==> src/rtl/aes_pkg.sv <==
// Shared types and constants for the AES CTR streaming front end.
package aes_pkg;

   typedef logic [127:0] aes_block_t;

   localparam int AES_CORE_LAT = 11;

   typedef enum logic [1:0] {
      S_IDLE,
      S_RUN,
      S_DRAIN,
      S_ERR
   } ctr_state_e;

endpackage

==> src/rtl/aes_ctr_stream_if.sv <==
// Bundle of the IV, plaintext, result and AES core handshakes seen by aes_ctr_stream.
interface aes_ctr_stream_if #(
   parameter int DATA_W = 128
);
   logic              iv_load;
   logic [DATA_W-1:0] iv_in;
   logic              pt_valid;
   logic              pt_ready;
   logic [DATA_W-1:0] pt_data;
   logic              out_valid;
   logic              out_ready;
   logic [DATA_W-1:0] out_data;
   logic              core_valid;
   logic              core_ready;
   logic [DATA_W-1:0] core_data;
   logic              core_keys_vld;
   logic              core_out_vld;
   logic [DATA_W-1:0] core_out_data;
   logic              busy;
   logic              ctr_err;

   modport slave (
      input  iv_load, iv_in, pt_valid, pt_data, out_ready,
             core_ready, core_keys_vld, core_out_vld, core_out_data,
      output pt_ready, out_valid, out_data, core_valid, core_data, busy, ctr_err
   );

   modport master (
      output iv_load, iv_in, pt_valid, pt_data, out_ready,
             core_ready, core_keys_vld, core_out_vld, core_out_data,
      input  pt_ready, out_valid, out_data, core_valid, core_data, busy, ctr_err
   );
endinterface

==> src/rtl/aes_sync_fifo.sv <==
// Show-ahead synchronous FIFO: rdata is the head entry whenever empty is low.
module aes_sync_fifo #(
   parameter int WIDTH = 128,
   parameter int DEPTH = 16
) (
   input  logic                       clk,
   input  logic                       rst,
   input  logic                       push,
   input  logic                       pop,
   input  logic [WIDTH-1:0]           wdata,
   output logic [WIDTH-1:0]           rdata,
   output logic                       full,
   output logic                       empty,
   output logic [$clog2(DEPTH+1)-1:0] count
);
   localparam int AW = (DEPTH > 1) ? $clog2(DEPTH) : 1;
   localparam int CW = $clog2(DEPTH + 1);

   logic [WIDTH-1:0] mem [DEPTH];
   logic [AW-1:0]    wr_ptr;
   logic [AW-1:0]    rd_ptr;
   logic             do_push;
   logic             do_pop;

   assign full    = (count == CW'(DEPTH));
   assign empty   = (count == '0);
   assign do_push = push & ~full;
   assign do_pop  = pop & ~empty;
   assign rdata   = mem[rd_ptr];

   always_ff @(posedge clk or posedge rst) begin
      if (rst) begin
         wr_ptr <= '0;
         rd_ptr <= '0;
         count  <= '0;
      end else begin
         if (do_push)
            wr_ptr <= (wr_ptr == AW'(DEPTH - 1)) ? '0 : wr_ptr + AW'(1);
         if (do_pop)
            rd_ptr <= (rd_ptr == AW'(DEPTH - 1)) ? '0 : rd_ptr + AW'(1);
         count <= count + CW'(do_push) - CW'(do_pop);
      end
   end

   always_ff @(posedge clk) begin
      if (do_push)
         mem[wr_ptr] <= wdata;
   end
endmodule

==> src/rtl/aes_ctr_stream.sv <==
// CTR-mode front end for the pipelined AES encrypt core: issues counter blocks, XORs keystream on return.
// Optional macro AES_CTR_WRAP_ERR_EN: stop with ctr_err instead of silently wrapping the counter.
//
//   state   | meaning
//   S_IDLE  | no IV loaded yet, nothing accepted
//   S_RUN   | accepting plaintext, counter advancing
//   S_DRAIN | new IV pending, waiting for all outstanding blocks to leave
//   S_ERR   | counter exhausted, only draining (macro builds only)
module aes_ctr_stream
   import aes_pkg::*;
#(
   parameter int DATA_W    = 128,
   parameter int CTR_W     = 32,
   parameter int OUT_DEPTH = 16
) (
   input logic             clk,
   input logic             rst,
   aes_ctr_stream_if.slave bus
);
   localparam int CRW = $clog2(OUT_DEPTH + 1);
   localparam int QW  = $clog2(AES_CORE_LAT + 1);

   ctr_state_e        state;
   logic [DATA_W-1:0] ctr;
   logic [DATA_W-1:0] ctr_next;
   logic [DATA_W-1:0] pend_iv;
   logic [DATA_W-1:0] pt_head;
   logic [DATA_W-1:0] out_head;
   logic [CRW-1:0]    credits;
   logic [CRW-1:0]    pt_count;
   logic [CRW-1:0]    out_count;
   logic [QW-1:0]     quiet;
   logic              accept;
   logic              ks_ret;
   logic              ret;
   logic              busy_i;
   logic              pt_empty;
   logic              pt_full;
   logic              out_empty;
   logic              out_full;

   assign busy_i       = (credits != CRW'(OUT_DEPTH));
   assign bus.pt_ready = (state == S_RUN) & bus.core_ready & bus.core_keys_vld & (credits != '0);
   assign accept       = bus.pt_valid & bus.pt_ready;
   assign bus.core_valid = accept;
   assign bus.core_data  = ctr;
   assign ks_ret       = bus.core_out_vld & ~pt_empty;
   assign bus.out_valid = ~out_empty;
   assign bus.out_data  = out_empty ? '0 : out_head;
   assign ret          = ~out_empty & bus.out_ready;
   assign bus.busy     = busy_i;
   assign ctr_next     = {ctr[DATA_W-1:CTR_W], ctr[CTR_W-1:0] + CTR_W'(1)};

`ifdef AES_CTR_WRAP_ERR_EN
   assign bus.ctr_err = (state == S_ERR);
`else
   assign bus.ctr_err = 1'b0;
`endif

   aes_sync_fifo #(.WIDTH(DATA_W), .DEPTH(OUT_DEPTH)) u_pt_fifo (
      .clk   (clk),
      .rst   (rst),
      .push  (accept),
      .pop   (ks_ret),
      .wdata (bus.pt_data),
      .rdata (pt_head),
      .full  (pt_full),
      .empty (pt_empty),
      .count (pt_count)
   );

   aes_sync_fifo #(.WIDTH(DATA_W), .DEPTH(OUT_DEPTH)) u_out_fifo (
      .clk   (clk),
      .rst   (rst),
      .push  (ks_ret),
      .pop   (ret),
      .wdata (pt_head ^ bus.core_out_data),
      .rdata (out_head),
      .full  (out_full),
      .empty (out_empty),
      .count (out_count)
   );

   always_ff @(posedge clk or posedge rst) begin
      if (rst)
         credits <= CRW'(OUT_DEPTH);
      else if (accept & ~ret)
         credits <= credits - CRW'(1);
      else if (ret & ~accept)
         credits <= credits + CRW'(1);
   end

   always_ff @(posedge clk or posedge rst) begin
      if (rst) begin
         state   <= S_IDLE;
         ctr     <= '0;
         pend_iv <= '0;
      end else begin
         case (state)
            S_IDLE: begin
               if (bus.iv_load) begin
                  ctr   <= bus.iv_in;
                  state <= S_RUN;
               end
            end
            S_RUN: begin
               if (bus.iv_load) begin
                  if (busy_i) begin
                     pend_iv <= bus.iv_in;
                     state   <= S_DRAIN;
                  end else begin
                     ctr <= bus.iv_in;
                  end
               end else if (accept) begin
                  ctr <= ctr_next;
`ifdef AES_CTR_WRAP_ERR_EN
                  if (&ctr[CTR_W-1:0])
                     state <= S_ERR;
`endif
               end
            end
            S_DRAIN: begin
               // the newest IV wins if one arrives on the cycle the drain completes
               if (!busy_i) begin
                  ctr   <= bus.iv_load ? bus.iv_in : pend_iv;
                  state <= S_RUN;
               end else if (bus.iv_load) begin
                  pend_iv <= bus.iv_in;
               end
            end
`ifdef AES_CTR_WRAP_ERR_EN
            S_ERR: begin
               if (bus.iv_load) begin
                  if (busy_i) begin
                     pend_iv <= bus.iv_in;
                     state   <= S_DRAIN;
                  end else begin
                     ctr   <= bus.iv_in;
                     state <= S_RUN;
                  end
               end
            end
`endif
            default: state <= S_IDLE;
         endcase
      end
   end

   // Core results issued before a reset may still emerge for one core latency afterwards.
   always_ff @(posedge clk or posedge rst) begin
      if (rst)
         quiet <= QW'(AES_CORE_LAT);
      else if (quiet != '0)
         quiet <= quiet - QW'(1);
   end

   a_no_orphan_result: assert property (@(posedge clk) disable iff (rst)
      (bus.core_out_vld && quiet == '0) |-> !pt_empty);
   a_no_pt_overflow: assert property (@(posedge clk) disable iff (rst) !(accept && pt_full));
   a_no_out_overflow: assert property (@(posedge clk) disable iff (rst) !(ks_ret && out_full));
   a_credit_balance: assert property (@(posedge clk) disable iff (rst)
      int'(pt_count) + int'(out_count) + int'(credits) == OUT_DEPTH);
endmodule

==> src/flat_wrapper.sv <==
// flat-port wrapper written by rule: the top's interface ports become plain ports
module aes_ctr_stream_flat import aes_pkg::*;
#(
   parameter int DATA_W    = 128,
   parameter int CTR_W     = 32,
   parameter int OUT_DEPTH = 16
)
  (clk, rst, bus_iv_load, bus_iv_in, bus_pt_valid, bus_pt_data, bus_out_ready, bus_core_ready, bus_core_keys_vld, bus_core_out_vld, bus_core_out_data, bus_pt_ready, bus_out_valid, bus_out_data, bus_core_valid, bus_core_data, bus_busy, bus_ctr_err);
  aes_ctr_stream_if #(.DATA_W(DATA_W)) bus_i ();
  input logic clk;
  input logic rst;
  input wire logic [$bits(bus_i.iv_load)-1:0] bus_iv_load;
  input wire logic [$bits(bus_i.iv_in)-1:0] bus_iv_in;
  input wire logic [$bits(bus_i.pt_valid)-1:0] bus_pt_valid;
  input wire logic [$bits(bus_i.pt_data)-1:0] bus_pt_data;
  input wire logic [$bits(bus_i.out_ready)-1:0] bus_out_ready;
  input wire logic [$bits(bus_i.core_ready)-1:0] bus_core_ready;
  input wire logic [$bits(bus_i.core_keys_vld)-1:0] bus_core_keys_vld;
  input wire logic [$bits(bus_i.core_out_vld)-1:0] bus_core_out_vld;
  input wire logic [$bits(bus_i.core_out_data)-1:0] bus_core_out_data;
  output wire logic [$bits(bus_i.pt_ready)-1:0] bus_pt_ready;
  output wire logic [$bits(bus_i.out_valid)-1:0] bus_out_valid;
  output wire logic [$bits(bus_i.out_data)-1:0] bus_out_data;
  output wire logic [$bits(bus_i.core_valid)-1:0] bus_core_valid;
  output wire logic [$bits(bus_i.core_data)-1:0] bus_core_data;
  output wire logic [$bits(bus_i.busy)-1:0] bus_busy;
  output wire logic [$bits(bus_i.ctr_err)-1:0] bus_ctr_err;
  assign bus_i.iv_load = bus_iv_load;
  assign bus_i.iv_in = bus_iv_in;
  assign bus_i.pt_valid = bus_pt_valid;
  assign bus_i.pt_data = bus_pt_data;
  assign bus_i.out_ready = bus_out_ready;
  assign bus_i.core_ready = bus_core_ready;
  assign bus_i.core_keys_vld = bus_core_keys_vld;
  assign bus_i.core_out_vld = bus_core_out_vld;
  assign bus_i.core_out_data = bus_core_out_data;
  assign bus_pt_ready = bus_i.pt_ready;
  assign bus_out_valid = bus_i.out_valid;
  assign bus_out_data = bus_i.out_data;
  assign bus_core_valid = bus_i.core_valid;
  assign bus_core_data = bus_i.core_data;
  assign bus_busy = bus_i.busy;
  assign bus_ctr_err = bus_i.ctr_err;
  aes_ctr_stream #(.DATA_W(DATA_W), .CTR_W(CTR_W), .OUT_DEPTH(OUT_DEPTH)) u_core (.clk(clk), .rst(rst), .bus(bus_i));
endmodule
==> config.mk <==
export PLATFORM = ihp-sg13g2
export DESIGN_NAME = aes_ctr_stream_flat
export DESIGN_NICKNAME = d
export VERILOG_FILES = /design/src/rtl/aes_pkg.sv /design/src/rtl/aes_ctr_stream_if.sv /design/src/rtl/aes_sync_fifo.sv /design/src/rtl/aes_ctr_stream.sv /design/src/flat_wrapper.sv
export SDC_FILE = /design/constraint.sdc
export NUM_CORES = 2
export LEC_CHECK = 0
export ABC_AREA = 0
export BUFFER_PORTS_ARGS = -buffer_cell sg13g2_buf_2
export CELL_PAD_IN_SITES_DETAIL_PLACEMENT = 0
export CELL_PAD_IN_SITES_GLOBAL_PLACEMENT = 1
export CORE_ASPECT_RATIO = 1.75
export CORE_UTILIZATION = 40
export DETAILED_ROUTE_END_ITERATION = 7
export GPL_ROUTABILITY_DRIVEN = 0
export PLACE_DENSITY_LB_ADDON = 0.08
export SLEW_MARGIN = 20
export SYNTH_ARGS = -nofsm -noshare
export SYNTH_HDL_FRONTEND = slang
export SYNTH_HIERARCHICAL = 1
export SYNTH_SLANG_ARGS = --single-unit
export TNS_END_PERCENT = 5
==> constraint.sdc <==
create_clock -name clk -period 7 [get_ports clk]
set_input_delay 0.35 -clock clk [delete_from_list [all_inputs] [get_ports clk]]
set_output_delay 0.35 -clock clk [all_outputs]
set_load 0.02 [all_outputs]
==> out/summary.txt <==
Buffer type at the clock tree root - sg13g2_buf_16
Power dissipated by switching net loads - 24.3 mW
Setup Fix Bufs, Post-CTS - 0
Leakage power total - 33600 nW
Sequential cell area - 215000 µm²
Total of warnings raised by yosys - 6
Number of filler cells placed in the layout - 50300
Worst-case headroom to the max-slew limit - 0.452
I/O pins - 653
Port bufs - 651
Final cycle utilization of the critical path - 0.643
Largest net degree at the start of global routing - 17
Setup repair after global routing missed its margin - no
Core Region - 930000 µm²
Post-route core utilization - 0.477
GRT Residual Overflow - 0
Die Footprint - 1010000 µm²
Max-fanout violation count - 9
Peak ir drop on the vdd network - 0.00525 V
Max-slew violations - 0
Total global routing track utilization - 0.112
Register share of total power - 0.482
Layout cell share with drive strength beyond 1 - 0.0757
TritonCTS clock tree - done
Vias in the first global route - 131000
Violations in the final reports - fanout limit
Most frequent CP cell - sg13g2_buf_1
First-pass GRT wire length - 1240 mm
Clock Tree Buf Depth - 5
Data required time of the worst path - 7470 ps
Iteration count of the initial detailed-routing pass - 5
Clock buffers created by TritonCTS - 746
First-iteration detailed-routing DRC count - 5908
Post-detailed-route DRC marker count - 0
Synth-to-Final Area Change - 18.9%
Clock insertion delay at the later pin of the skew report - 610 ps
Register-to-register setup slack - 2500 ps
Number of nets in the layout - 20100
Largest stage delay on the critical path - 1100 ps
Wire per inst - 45.4 µm
Post-CTS clock slew at the launch and capture registers of the worst setup and hold paths - 30 ps
Worst Clk Skew - 33.6 ps
Path type of the worst min-delay path - in2reg
Switching Share - 0.243
Top Family by Delay on Critical Path - simple AND/OR/NAND/NOR gates
Combinational share of power - 0.272
Post-DRT Antenna Nets - 0
Vias - 120000
Internal power - 75.8 mW
Total of endpoints with negative setup slack in the final report - 0
Worst hold path stage count - 3
Relative contribution of the clock network to total power - 0.245
Top fanout value on the critical path - 12
Number of antenna violations at the first check in global routing - 63
Final critical delay including setup and external delays - 4500 ps
Chip Width - 765 µm
Pin slew with the least headroom to its limit - 1370 ps
Netlist area before placement - 373000 µm²
Tapcell Cnt - 0
Cell count of the worst reg-to-reg path - 14
Buf+Inv Stages, Crit Path - 8
Critical Path End Type - flip-flop
Max-cap violations - 0
CP Cell Sequence - nor2b_2 -> and4_1 -> nand2_1 -> inv_1 -> inv_1 -> a21oi_2 -> buf_1 -> buf_1 -> nand3_1 -> buf_1 -> buf_1 -> buf_1 -> buf_1 -> mux2_1
Detailed placement HPWL - 687 mm
Cell count after synthesis - 13400
P per Cell Area - 226 nW/µm²
Final hold violation count - 0
Number of stages on the worst setup path - 14
Number of cell rows - 337
Die height - 1.31 mm
Crit path max-delay cell type - sg13g2_nand3_1
Result of the run - finished with violations
Initial standard-cell utilization of the core - 0.402
Fmax achieved - 0.222 GHz
H-tree depth - 7
Sum of routed wire length over all layers - 897 mm
Setup TNS Final - 0 ps
PostCTS Resize Cnt - 0
Data arrival, critical path - 4980 ps
Power after layout - 100 mW
Per-cell via count in the routed design - 6.10
Kind of start point of the critical path - flip-flop
Mean area per synthesized cell - 27.9 µm²
Num Clock Sinks - 4385
Multi-input gate area in the final layout - 137000 µm²
Crit path kind - reg2reg
[metal layers]
metal	routed length (µm)	vias to the layer above	GRT usage
Metal1	-	62200	-
Metal2	501000	56800	0.280
Metal3	380000	1380	0.174
Metal4	15500	60	0.00224
Metal5	505	-	0
[flip-flops by register name (all words and copies together) (netlist names), 5 cells and up]
register	cells
u_core/credits	5
u_core/u_pt_fifo/mem	2048
u_core/bus.core_data	128
u_core/u_out_fifo/mem	2048
u_core/u_out_fifo/count	5
u_core/u_pt_fifo/count	5
u_core/pend_iv	128
[area by class of cell]
type,count,area share
Antenna cell,20,0.000245
Clock buffer,784,0.0801
Clock inverter,1,0.0000123
Inverter,41,0.000507
Multi-Input combinational cell,7433,0.308
Sequential cell,4385,0.484
Tie cell,4097,0.0670
Timing Repair Buffer,2990,0.0608
[power by group through the flow]
stage | Clock (mW) | Combinational (mW) | Sequential [mW]
floorplan | 0 | 19.6 | 47.6
global placement | 0 | 27.6 | 48.5
detailed placement | 0 | 27.7 | 48.6
CTS | 24.7 | 28.0 | 48.3
global route | 25.7 | 29.7 | 48.9
finish | 24.6 | 27.3 | 48.3
[worst paths after layout]
check	startpoint	endpoint
setup / recovery	u_core/state[0]	u_core/u_pt_fifo/mem[12][117]
hold / removal	bus_core_out_data[124]	u_core/u_out_fifo/mem[8][124]
setup reg to reg	u_core/state[0]	u_core/u_pt_fifo/mem[12][117]
hold reg to reg	u_core/pend_iv[27]	u_core/pend_iv[27]
max in group asynchronous	rst	u_core/pend_iv[108]
min in group asynchronous	rst	u_core/pend_iv[1]
[stage by stage]
| stage | area (µm²) | std cells | hold slack, ps | setup WS (ps) |
|---|---|---|---|---|
| final | 444000 | 19800 | 239 | 2500 |
| after detailed placement | 401000 | 18500 | 279 | 2320 |
| after CTS | 443000 | 19700 | 0.372 | 2040 |
| after floorplan | 403000 | 17500 | 263 | 2000 |
| after global placement | 401000 | 18500 | 275 | 2350 |
| after global routing | 444000 | 19700 | 0.118 | 1800 |
[cell usage in the layout (no fill, tap or decap), drive strengths merged, types with 129 or more instances in the layout]
cell            n
a21oi         145
nor2b         246
nor2          551
nand2         206
mux4         1024
xor2          130
dfrbpq       4385
mux2         4224
dlygate4sd3   441
buf          3333
tiehi        4096
a22oi         300
nor4          129
[worst reg2reg max path: stages (launching register included)]
cell and delay [ps]:
sg13g2_dfrbpq_1 270, sg13g2_nor2b_2 310, sg13g2_and4_1 340, sg13g2_nand2_1 180, sg13g2_inv_1 170, sg13g2_inv_1 140
sg13g2_a21oi_2 90, sg13g2_buf_1 170, sg13g2_buf_1 200, sg13g2_nand3_1 1100, sg13g2_buf_1 390, sg13g2_buf_1 310
sg13g2_buf_1 240, sg13g2_buf_1 290, sg13g2_mux2_1 200
[what timing repair did]
action | 4_1_cts | 5_1_grt
endpoints found under the hold margin | 2215 | 86
hold buffers | 378 | 63
setup endpoints to repair | 0 | 0
(Power assumes the default switching activity.)
